<file path="src/rtl/sq_df_ctrl.sv">
// sq_df_ctrl: streams one pixel/signature band pair per handshake into an
// external squared-difference pipeline, tags each accepted pair so its
// product can be recognised when it leaves the pipeline, and accumulates the
// tagged products into a squared Euclidean distance presented on a
// valid/ready result port.
module sq_df_ctrl #(
    parameter int unsigned DATA_WIDTH    = 16,
    parameter int unsigned HSP_BANDS     = 16,
    parameter int unsigned SQ_DF_LATENCY = 2,
    localparam int unsigned ACC_WIDTH    = 2 * DATA_WIDTH + $clog2(HSP_BANDS)
) (
    input  logic                    clk,
    input  logic                    rst,
    input  logic                    clear,
    input  logic                    band_valid,
    output logic                    band_ready,
    input  logic [DATA_WIDTH-1:0]   band_v1,
    input  logic [DATA_WIDTH-1:0]   band_v2,
    output logic [DATA_WIDTH-1:0]   sq_v1,
    output logic [DATA_WIDTH-1:0]   sq_v2,
    input  logic [2*DATA_WIDTH-1:0] sq_result,
    output logic                    dist_valid,
    input  logic                    dist_ready,
    output logic [ACC_WIDTH-1:0]    dist_out,
    output logic                    busy
);

    // Wide enough to hold the value HSP_BANDS itself.
    localparam int unsigned CNT_WIDTH = $clog2(HSP_BANDS + 1);

    typedef enum logic [1:0] {
        StIdle,
        StStream,
        StDrain,
        StDone
    } state_e;

    state_e                   state_q, state_d;
    logic [CNT_WIDTH-1:0]     band_cnt_q, band_cnt_d;
    logic [CNT_WIDTH-1:0]     band_cnt_inc;
    logic [SQ_DF_LATENCY-1:0] tag_q, tag_d;
    logic [ACC_WIDTH-1:0]     acc_q, acc_d;
    logic [ACC_WIDTH-1:0]     acc_sum;
    logic [ACC_WIDTH-1:0]     dist_out_q, dist_out_d;
    logic                     dist_valid_q, dist_valid_d;

    logic handshake;
    logic tag_out;
    logic tags_pending;

    // Band acceptance decodes from state; clear blocks acceptance so an offered
    // band in the abort cycle is visibly refused rather than silently dropped.
    always_comb begin
        band_ready = ((state_q == StIdle) || (state_q == StStream)) && !clear;
        handshake  = band_valid && band_ready;
        sq_v1      = handshake ? band_v1 : '0;
        sq_v2      = handshake ? band_v2 : '0;
        busy       = (state_q != StIdle);
        dist_valid = dist_valid_q;
        dist_out   = dist_out_q;
    end

    // Tag pipe shifts every cycle; stage 0 marks a product entering sq_df.
    always_comb begin
        tag_d    = '0;
        tag_d[0] = handshake;
        for (int i = 1; i < int'(SQ_DF_LATENCY); i++) begin
            tag_d[i] = tag_q[i-1];
        end
        if (clear) begin
            tag_d = '0;
        end
    end

    // Output-stage tag qualifies sq_result; any earlier tag means work in flight.
    always_comb begin
        tag_out      = tag_q[SQ_DF_LATENCY-1];
        tags_pending = 1'b0;
        for (int i = 0; i < int'(SQ_DF_LATENCY) - 1; i++) begin
            tags_pending = tags_pending | tag_q[i];
        end
        acc_sum = acc_q + (tag_out ? ACC_WIDTH'(sq_result) : '0);
    end

    assign band_cnt_inc = band_cnt_q + CNT_WIDTH'(1);

    // Next-state and datapath control for the band sequencer.
    always_comb begin
        state_d      = state_q;
        band_cnt_d   = band_cnt_q;
        acc_d        = acc_sum;
        dist_out_d   = dist_out_q;
        dist_valid_d = dist_valid_q;

        unique case (state_q)
            StIdle: begin
                acc_d = '0;
                if (handshake) begin
                    band_cnt_d = CNT_WIDTH'(1);
                    state_d    = (HSP_BANDS == 1) ? StDrain : StStream;
                end
            end
            StStream: begin
                if (handshake) begin
                    band_cnt_d = band_cnt_inc;
                    if (band_cnt_inc == CNT_WIDTH'(HSP_BANDS)) begin
                        state_d = StDrain;
                    end
                end
            end
            StDrain: begin
                // The last product is either already in acc or at the output
                // stage now; acc_sum folds it in so the result is not delayed.
                if (!tags_pending) begin
                    dist_out_d   = acc_sum;
                    dist_valid_d = 1'b1;
                    state_d      = StDone;
                end
            end
            StDone: begin
                if (dist_ready) begin
                    dist_valid_d = 1'b0;
                    acc_d        = '0;
                    band_cnt_d   = '0;
                    state_d      = StIdle;
                end
            end
            default: begin
                state_d = StIdle;
            end
        endcase

        // Abort wins over any handshake or completion in the same cycle.
        if (clear) begin
            state_d      = StIdle;
            band_cnt_d   = '0;
            acc_d        = '0;
            dist_valid_d = 1'b0;
        end
    end

    // State and datapath registers with asynchronous reset.
    always_ff @(posedge clk or posedge rst) begin
        if (rst) begin
            state_q      <= StIdle;
            band_cnt_q   <= '0;
            tag_q        <= '0;
            acc_q        <= '0;
            dist_out_q   <= '0;
            dist_valid_q <= 1'b0;
        end else begin
            state_q      <= state_d;
            band_cnt_q   <= band_cnt_d;
            tag_q        <= tag_d;
            acc_q        <= acc_d;
            dist_out_q   <= dist_out_d;
            dist_valid_q <= dist_valid_d;
        end
    end

endmodule

</file>
<file path="config.mk">
export PLATFORM = asap7
export DESIGN_NAME = sq_df_ctrl
export DESIGN_NICKNAME = d
export VERILOG_FILES = /design/src/rtl/sq_df_ctrl.sv
export SDC_FILE = /design/constraint.sdc
export NUM_CORES = 1
export LEC_CHECK = 0
export BUFFER_PORTS_ARGS = -buffer_cell BUFx2_ASAP7_75t_R
export CORE_AREA = 1 1 15 15.2
export CORNER = BC
export CTS_BUF_LIST = BUFx8_ASAP7_75t_R
export DETAILED_ROUTE_END_ITERATION = 10
export DIE_AREA = 0 0 16 16.2
export GPL_TIMING_DRIVEN = 0
export PLACE_DENSITY_LB_ADDON = 0.05
export SLEW_MARGIN = 25
export SYNTH_ARGS = -nofsm -noshare
export SYNTH_HDL_FRONTEND = slang
export SYNTH_SLANG_ARGS = --single-unit
export TNS_END_PERCENT = 5
</file>
<file path="constraint.sdc">
# times in ps, capacitances in fF
create_clock -name clk -period 1090 [get_ports clk]
set_clock_uncertainty 10 [all_clocks]
set_input_delay 54.5 -clock clk [delete_from_list [all_inputs] [get_ports clk]]
set_output_delay 54.5 -clock clk [all_outputs]
set_load 10 [all_outputs]
</file>
== Yosys cells after proc, flatten, opt, wreduce, memory -nomap -nowiden ==
Index checks and enable logic that the tools add are counted.
W data, S select, Z words.

* Add/sub/neg operators: 2
* Reductions and logical operators: 12
* Mux-type cells: 23
* Bitwise logic cells: 1
* Equal/unequal tests: 9

{| class="wikitable"
|+ Operator list
! kind !! number
|-
| $mux W36 || 2
|-
| $pmux W36 S2 || 1
|-
| $add A36 B32 Y36 || 1
|-
| $mux W16 || 2
|-
| $mux W32 || 1
|-
| $mux W5 || 4
|-
| $pmux W5 S3 || 1
|-
| $mux W2 || 7
|-
| $ne A3 B3 Y1 const B || 4
|-
| $pmux W2 S4 || 1
|-
| $add A5 B1 Y5 const B || 1
|-
| $eq A5 B5 Y1 const B || 1
|-
| $reduce_and A5 Y1 || 1
|-
| $eq A2 B2 Y1 const B || 2
|-
| $reduce_and A4 Y1 || 1
|-
| $reduce_bool A4 Y1 || 1
|-
| $mux W1 || 3
|-
| $ne A3 B2 Y1 const B || 1
|-
| $reduce_and A3 Y1 || 1
|-
| $reduce_bool A3 Y1 || 1
|-
| $eq A2 B1 Y1 const B || 1
|-
| $logic_and A1 B1 Y1 || 2
|-
| $logic_not A2 Y1 || 1
|-
| $pmux W1 S2 || 1
|-
| 5 further kinds || 5
|}

* Bits in registers: 82
* Output and inout port bits: 71
* Word-level logic and storage cells: 53
* Input bits: 69

== Longest topological paths before layout ==
Gate-level depths: netlist of run 1.

* Depth in word-level cells: 7
* Gate-level depth with buffers: 16

== Worst setup path after synthesis of run 1 ==
No wires, ideal clock.

* Kind: register to register
* Start point: register tag_q[1]
* End point: register acc_q[26]
* Slack: 681.3 ps
* Required time: 1065.1 ps
* Stages on the path, launching flop included: 17
* Data arrival time: 383.8 ps
* Library setup time: 14.9 ps
* Path through: DFFASRHQNx1 > INVx4 > BUFx6f > BUFx6f > BUFx2 > BUFx2 > NAND2x1 > FAx1 > AO21x1 > AO32x1 > AO31x2 > AO21x1 > AO32x1 > OA21x2 > OA211x2 > OAI21x1 > AND3x1

* Cells in the longest elaborated chain, start to end: 5

{| class="wikitable"
|+ RTL lines
! element !! RTL line !! source
|-
| start, declared || 41 || <nowiki>logic [SQ_DF_LATENCY-1:0] tag_q, tag_d;</nowiki>
|-
| start signal, assigned || 154 || <nowiki>tag_q <= tag_d;</nowiki>
|-
| $mux W32 * || 82 || <nowiki>acc_sum = acc_q + (tag_out ? ACC_WIDTH'(sq_result) : '0);</nowiki>
|-
| $add A36 B32 Y36 * || 82 ||
|-
| $mux W36 || 121 || <nowiki>if (dist_ready) begin</nowiki>
|-
| $pmux W36 S2 * || 95 || <nowiki>unique case (state_q)</nowiki>
|-
| $mux W36 * || 134 || <nowiki>if (clear) begin</nowiki>
|-
| named net acc_d[26] || 42 || <nowiki>logic [ACC_WIDTH-1:0] acc_q, acc_d;</nowiki>
|-
| end signal, assigned || 148 || <nowiki>acc_q <= '0;</nowiki>
|-
| end signal, assigned || 155 || <nowiki>acc_q <= acc_d;</nowiki>
|-
| end, declared || 42 ||
|}

The timed path passes the listed nets; every way through them passes the cells marked *.
A chain may end at the register's enable or synchronous reset.

== Worst setup path after layout of run 1 ==
* Start point: register tag_q[1]
* End point: register acc_q[30]

Same word-level chain as after synthesis.

==> impl_metrics.csv, run 1 <==
group,metric,value,unit
grt,grt_usage,12.0,%
detailed_routing,wl_m4,301,um
grt,top_usage_layer,"M2",
synth,syn_area_per_cell,0.124,um^2
synth,ys_seq_area_share,27.6,%
detailed_routing,antenna_left,0,
detailed_routing,wl_m2,979,um
grt,grt.m3_usage,24.5,%
detailed_routing,post_drt_wl_per_cell,2.10,um
detailed_routing,num_vias,8977,
clock_network,clkLatencyLatePin,43,ps
setup_path,cp.arrival,488,ps
floorplan,core,196,um^2
timing,whs,15.1,ps
grt,grt_pass1_vias,8251,
setup_path,startpoint_type,"flip-flop",
floorplan,start_util,57.6,%
detailed_routing,wl_m3,1240,um
timing,rsz0062_at_grt,"no",
clock_network,cts_tree,"done",
clock_network,cts_root_buf,"BUFx8",
pwr,vdd_ir_drop_max,0.755,mV
timing,tns,0,ps
pwr,power_density,2000,nW/um^2
detailed_routing,drtIter0Drc,240,
floorplan,io_pins,140,
floorplan,die_w,16,um
synth,ys_ff_latch,82,
setup_path,crit_type,"flip-flop to flip-flop",
grt,grt_max_degree,45,
pwr,p_leak,82.1,nW
synth,synth.cell_area,113,um^2
place,port-buffer-count,117,
grt,grt_pass1_wl,4090,um
grt,overflow,0,
detailed_routing,wl,2580,um
timing,tightest_slew,105,ps
clock_network,numCtsBuffers,9,
layout,layout-area-overhead-vs-synth,15.6,%
clock_network,cts_setup_buffers,0,
detailed_routing,drc_errors,0,
synth,synth_top_cell_by_area,"DFFASRHQNx1",
setup_path,cp_max_fo,10,
hold_path,hold_class,"input port to flip-flop",
synth,synth_top_area_share,27.6,%
grt,use_m2,28.0,%
pwr,p_total,0.000260,W
clock_network,clk_pin_slew,14,ps
clock_network,cts_sinks,82,
setup_path,crit_required,1108,ps
layout,finalNonFillerCells,1230,
synth,synthesis.instances,911,
timing,max_slew_margin,67.0,%
floorplan,die_y,16.2,um
timing,setup_violations,0,
clock_network,hold_buffers,0,
timing,min_period_over_period,43.1,%
floorplan,die_area,259,um^2
timing,period_minus_slack,470,ps
detailed_routing,drt-vias-per-instance,7.30,
job,maxCapViolCount,0,
timing,max_clock_freq,2.13,GHz
place,place_inst,1214,
clock_network,cts.repair.resized,0,
grt,grt_use_m4,3.82,%
timing,final_max_slew_viol_count,0,
synth,synthTopCellsByCount,"AND2x2 (172), INVx1 (94), DFFASRHQNx1 (82)",
synth,synth_area_leaders,"DFFASRHQNx1 (28%), AND2x2 (13%), XNOR2x2 (7.4%)",
timing,final-hold-violation-count,0,
synth,synth_async_sr_flop_share,100,%
synth,ys_types,43,
clock_network,htree_levels,3,
setup_path,worstSetupEndpointType,"flip-flop",
layout,final_util,66.6,%
floorplan,rows,52,
layout,insertedDiodeCount,0,
place,gp_routability_congestion,0.590,
layout,drive_gt1_share,47.2,%
synth,synth-warning-count,1,
synth,synthFlopType,"DFFASRHQNx1",
clock_network,clk_path_buf_depth,2,
synth,synth_most_common_cell,"AND2x2",
layout,layout.nets,1191,
status,status,"finished clean",
detailed_routing,drt_pre_antenna_iters,4,
place,dpl.hpwl,2030,um
cell type report:
cell class | instances | area (um^2)
Clock inverter | 6 | 0.408
Fill cell | 1141 | 65.4
Inverter | 95 | 4.23
Sequential cell | 82 | 31.1
Tie cell | 82 | 3.59
Tap cell | 104 | 3.03
Buffer | 55 | 5.03
Timing Repair Buffer | 118 | 8.85
Multi-Input combinational cell | 678 | 72.3
Clock buffer | 10 | 1.75
routing by layer:
layer	share of wire [%]	vias to the layer above
M1	-	3437
M2	38	4878
M3	48	598
M4	12	62
M5	2.2	2
M6	0	0
M7	0	-
worst paths after layout:
check | start | to | slack [ps] | cells after the start
setup / recovery | tag_q[1] | acc_q[30] | 620 | 16
hold / removal | clear | tag_q[1] | 15 | 2
setup reg to reg | tag_q[1] | acc_q[30] | 620 | 16
hold reg to reg | band_cnt_q[2] | band_cnt_q[2] | 31 | 1
max in group asynchronous | rst | dist_out[21] | 983 | 3
min in group asynchronous | rst | band_cnt_q[4] | 19 | 2
layout by cell type, fill, tap and decap left out, types with 4 or more instances in the layout:
master,synthesis,final
TIEHIx1,1,82
BUFx2,33,150
AOI21x1,7,7
OAI21x1,22,22
XOR2x2,4,4
XNOR2x2,52,52
OR2x2,9,9
DFFASRHQNx1,82,82
AO221x1,13,13
XNOR2x1,11,11
AO31x2,4,4
AND5x1,4,4
AND3x1,36,36
AO32x1,19,19
AO21x1,80,80
BUFx8,0,10
AO22x1,22,22
OR3x2,4,4
NOR2x1,54,54
AO21x2,4,4
BUFx6f,9,9
BUFx3,7,7
AND2x2,172,172
OR4x1,6,6
OA211x2,36,36
OR3x1,24,24
NAND2x1,16,16
AND4x1,13,13
MAJx2,7,7
INVx1,94,96
OA21x2,39,39
BUFx4f,6,6
power breakdown:
part / switching [W] / internal [W]
registers: 0.00000378 / 0.0000788
logic: 0.0000551 / 0.0000348
clock network: 0.0000438 / 0.0000440
kinds of logic after synthesis:
kind of cell / count (synthesis) / synth area share, %
flops: 82 / 27.6
other cells: 1 / 0.0388
simple gates: 342 / 27.1
xor+xnor: 67 / 9.68
fa+ha+maj: 8 / 0.997
buf+inv: 150 / 8.19
compound gates: 261 / 26.4
critical path, stage by stage, from the launching register on:
cell	delay (ps)
DFFASRHQNx1	66
INVx4	20
BUFx6f	22
BUFx6f	17
BUFx2	25
BUFx2	31
NAND2x1	20
FAx1	30
AO21x1	22
AO32x1	22
AO31x2	19
AO21x1	24
AO32x1	33
OA21x2	21
OR3x1	23
XOR2x2	28
AND2x2	15
state kept, by name (all words and copies together), names as in the netlist:
signal / count
tag_q: 2
band_cnt_q: 5
dist_valid: 1
state_q: 2
dist_out: 36
acc_q: 36
per-stage QoR:
stage	area (um^2)	setup slack, ps
2_1_floorplan	116	681
5_1_grt	130	611
3_3_place_gp	128	629
4_1_cts	130	625
3_5_place_dp	128	627
6_report	130	620
(Power assumes the default switching activity.)
==> inputs of run 2 (changes only) <==
Settings changed: CORE_AREA 1 1 15 15.2 to 1 1 15.6 15.8, DIE_AREA 0 0 16 16.2 to 0 0 16.6 16.8.
Clock period 1090 ps to 430 ps, I/O delays scaled along.
==> impl_metrics.csv, run 2 (same netlist as run 1, synthesis figures left out) <==
group,metric,value,unit
pwr,vdd_ir_drop_max,1.66,mV
timing,tns,0,ps
place,gp_routability_congestion,0.612,
hold_path,hold_start,"dist_ready",
timing,period_minus_slack,415,ps
pwr,p_leak,82.3,nW
layout,insertedDiodeCount,0,
timing,max_slew_margin,68.1,%
floorplan,die_y,16.8,um
pwr,power_density,4990,nW/um^2
detailed_routing,drtIter0Drc,284,
setup_path,cp.arrival,432,ps
detailed_routing,drc_errors,0,
timing,tightest_slew,102,ps
detailed_routing,drt-vias-per-instance,7.34,
clock_network,cts_tree,"done",
floorplan,start_util,53.2,%
grt,grt_usage,11.4,%
pwr,cell_internal_pwr,0.000390,W
pwr,p_sw,0.000262,W
timing,max_clock_freq,2.41,GHz
clock_network,clk_pin_slew,13,ps
clock_network,cts.repair.resized,0,
layout,layout-area-overhead-vs-synth,15.9,%
timing,post-route-worst-setup-slack,15.3,ps
timing,setup_violations,0,
detailed_routing,wl_m2,1040,um
floorplan,die_area,279,um^2
grt,grt_pass1_wl,4130,um
setup_path,worstSetupEndpointType,"flip-flop",
floorplan,rows,54,
layout,layout_commonest_cell,"AND2x2",
timing,final_max_slew_viol_count,0,
setup_path,crit_type,"flip-flop to flip-flop",
layout,drive_gt1_share,47.5,%
clock_network,cts_sinks,82,
setup_path,r2r-start,"tag_q[1]",
detailed_routing,num_vias,9086,
hold_path,hold_class,"input port to flip-flop",
place,post-place-ws,-35.8,ps
place,port-buffer-count,117,
clock_network,htree_levels,3,
detailed_routing,drt_pre_antenna_iters,4,
setup_path,startpoint_type,"flip-flop",
floorplan,core,212,um^2
grt,grt_max_degree,45,
detailed_routing,antenna_left,0,
floorplan,die_w,16.6,um
detailed_routing,wl,2650,um
timing,rsz0062_at_grt,"no",
grt,overflow,0,
pwr,share_comb_of_total_power,35.2,%
timing,final-hold-violation-count,0,
clock_network,clk_path_buf_depth,2,
detailed_routing,wl_m3,1230,um
layout,layout.nets,1196,
timing,min_period_over_period,96.5,%
clock_network,numCtsBuffers,9,
grt,grt_pass1_vias,8105,
status,status,"finished clean",
setup_path,cp_max_fo,10,
detailed_routing,post_drt_wl_per_cell,2.14,um
setup_path,crit_required,448,ps
pwr,clkPwrFrac,32.8,%
clock_network,cts_root_buf,"BUFx8",
layout,mostFrequentLayoutCells,"AND2x2 (172), BUFx2 (153), INVx1 (94), DFFASRHQNx1 (82), TIEHIx1 (82)",
job,maxCapViolCount,0,
place,dpl.hpwl,2050,um
detailed_routing,wl_m4,308,um
clock_network,clkLatencyLatePin,43,ps
pwr,seqPwrFrac,32.1,%
pwr,swShare,40.2,%
floorplan,io_pins,140,
setup_path,crit_start,"tag_q[1]",
[run 2: changes by cell type in the layout (fill, tap and decap cells not counted), sizes merged]
cell,change
BUF,+4
[run 2: critical path, stage by stage, from the launching register on]
cell         delay (ps)
DFFASRHQNx1          53
BUFx3                24
BUFx4f               19
BUFx2                29
OR3x1                32
FAx1                 27
AO21x1               18
AO32x1               19
AO31x2               23
AO21x1               23
AO32x1               32
OA21x2               25
OA211x2              24
OR3x1                16
AND3x1               18
[run 2: metrics by stage]
stage	total power, W	std cells	area, um^2	hold slack, ps	util [%]
after floorplan	0.000396	992	116	24.6	-
after CTS	0.000655	1239	131	1.19	61.7
after global routing	0.000672	1238	131	1.25	61.7
final	0.000652	1238	131	2.17	61.7
after global placement	0.000440	1217	128	27.0	60.4
after detailed placement	0.000442	1218	128	26.7	60.5
[run 2: routing by layer]
metal	track usage [%]	share of wire (%)	up-vias
M1	-	-	3450
M6	0	0	0
M4	3.78	12	66
M7	0	0	-
M5	2.44	2.8	0
M2	27.8	39	4956
M3	21.9	46	614
[run 2: what timing repair did]
action	CTS	global route
hold buffers	5	0
setup buffers	2	0
endpoints found under the hold margin	42	0
pin swaps	1	0
setup endpoints to repair	22	5
[run 2: power by group through the flow]
stage                     combinational [W]  sequential, W  clock, W
after floorplan                    0.000183       0.000213         0
after global placement             0.000226       0.000214         0
after detailed placement           0.000228       0.000214         0
after CTS                          0.000230       0.000209  0.000216
after global routing               0.000238       0.000210  0.000224
final                              0.000229       0.000209  0.000214
[run 2: worst paths after layout]
path	slack [ps]	cells after the start	to
min	2	4	state_q[1]
min reg2reg	31	1	band_cnt_q[2]
max	15	14	acc_q[26]
max reg2reg	15	14	acc_q[26]
min in group asynchronous	9	4	band_cnt_q[2]
max in group asynchronous	329	5	acc_q[19]
[run 2: final cells by class]
type                            instances  area [um^2]
Timing Repair Buffer                  125         9.39
Multi-Input combinational cell        678         72.3
Fill cell                            1270         81.2
Clock inverter                          6        0.423
Tap cell                              108         3.15
Inverter                               95         4.23
Tie cell                               82         3.59
Sequential cell                        82         31.1
Clock buffer                            9         1.57
Buffer                                 53         4.88
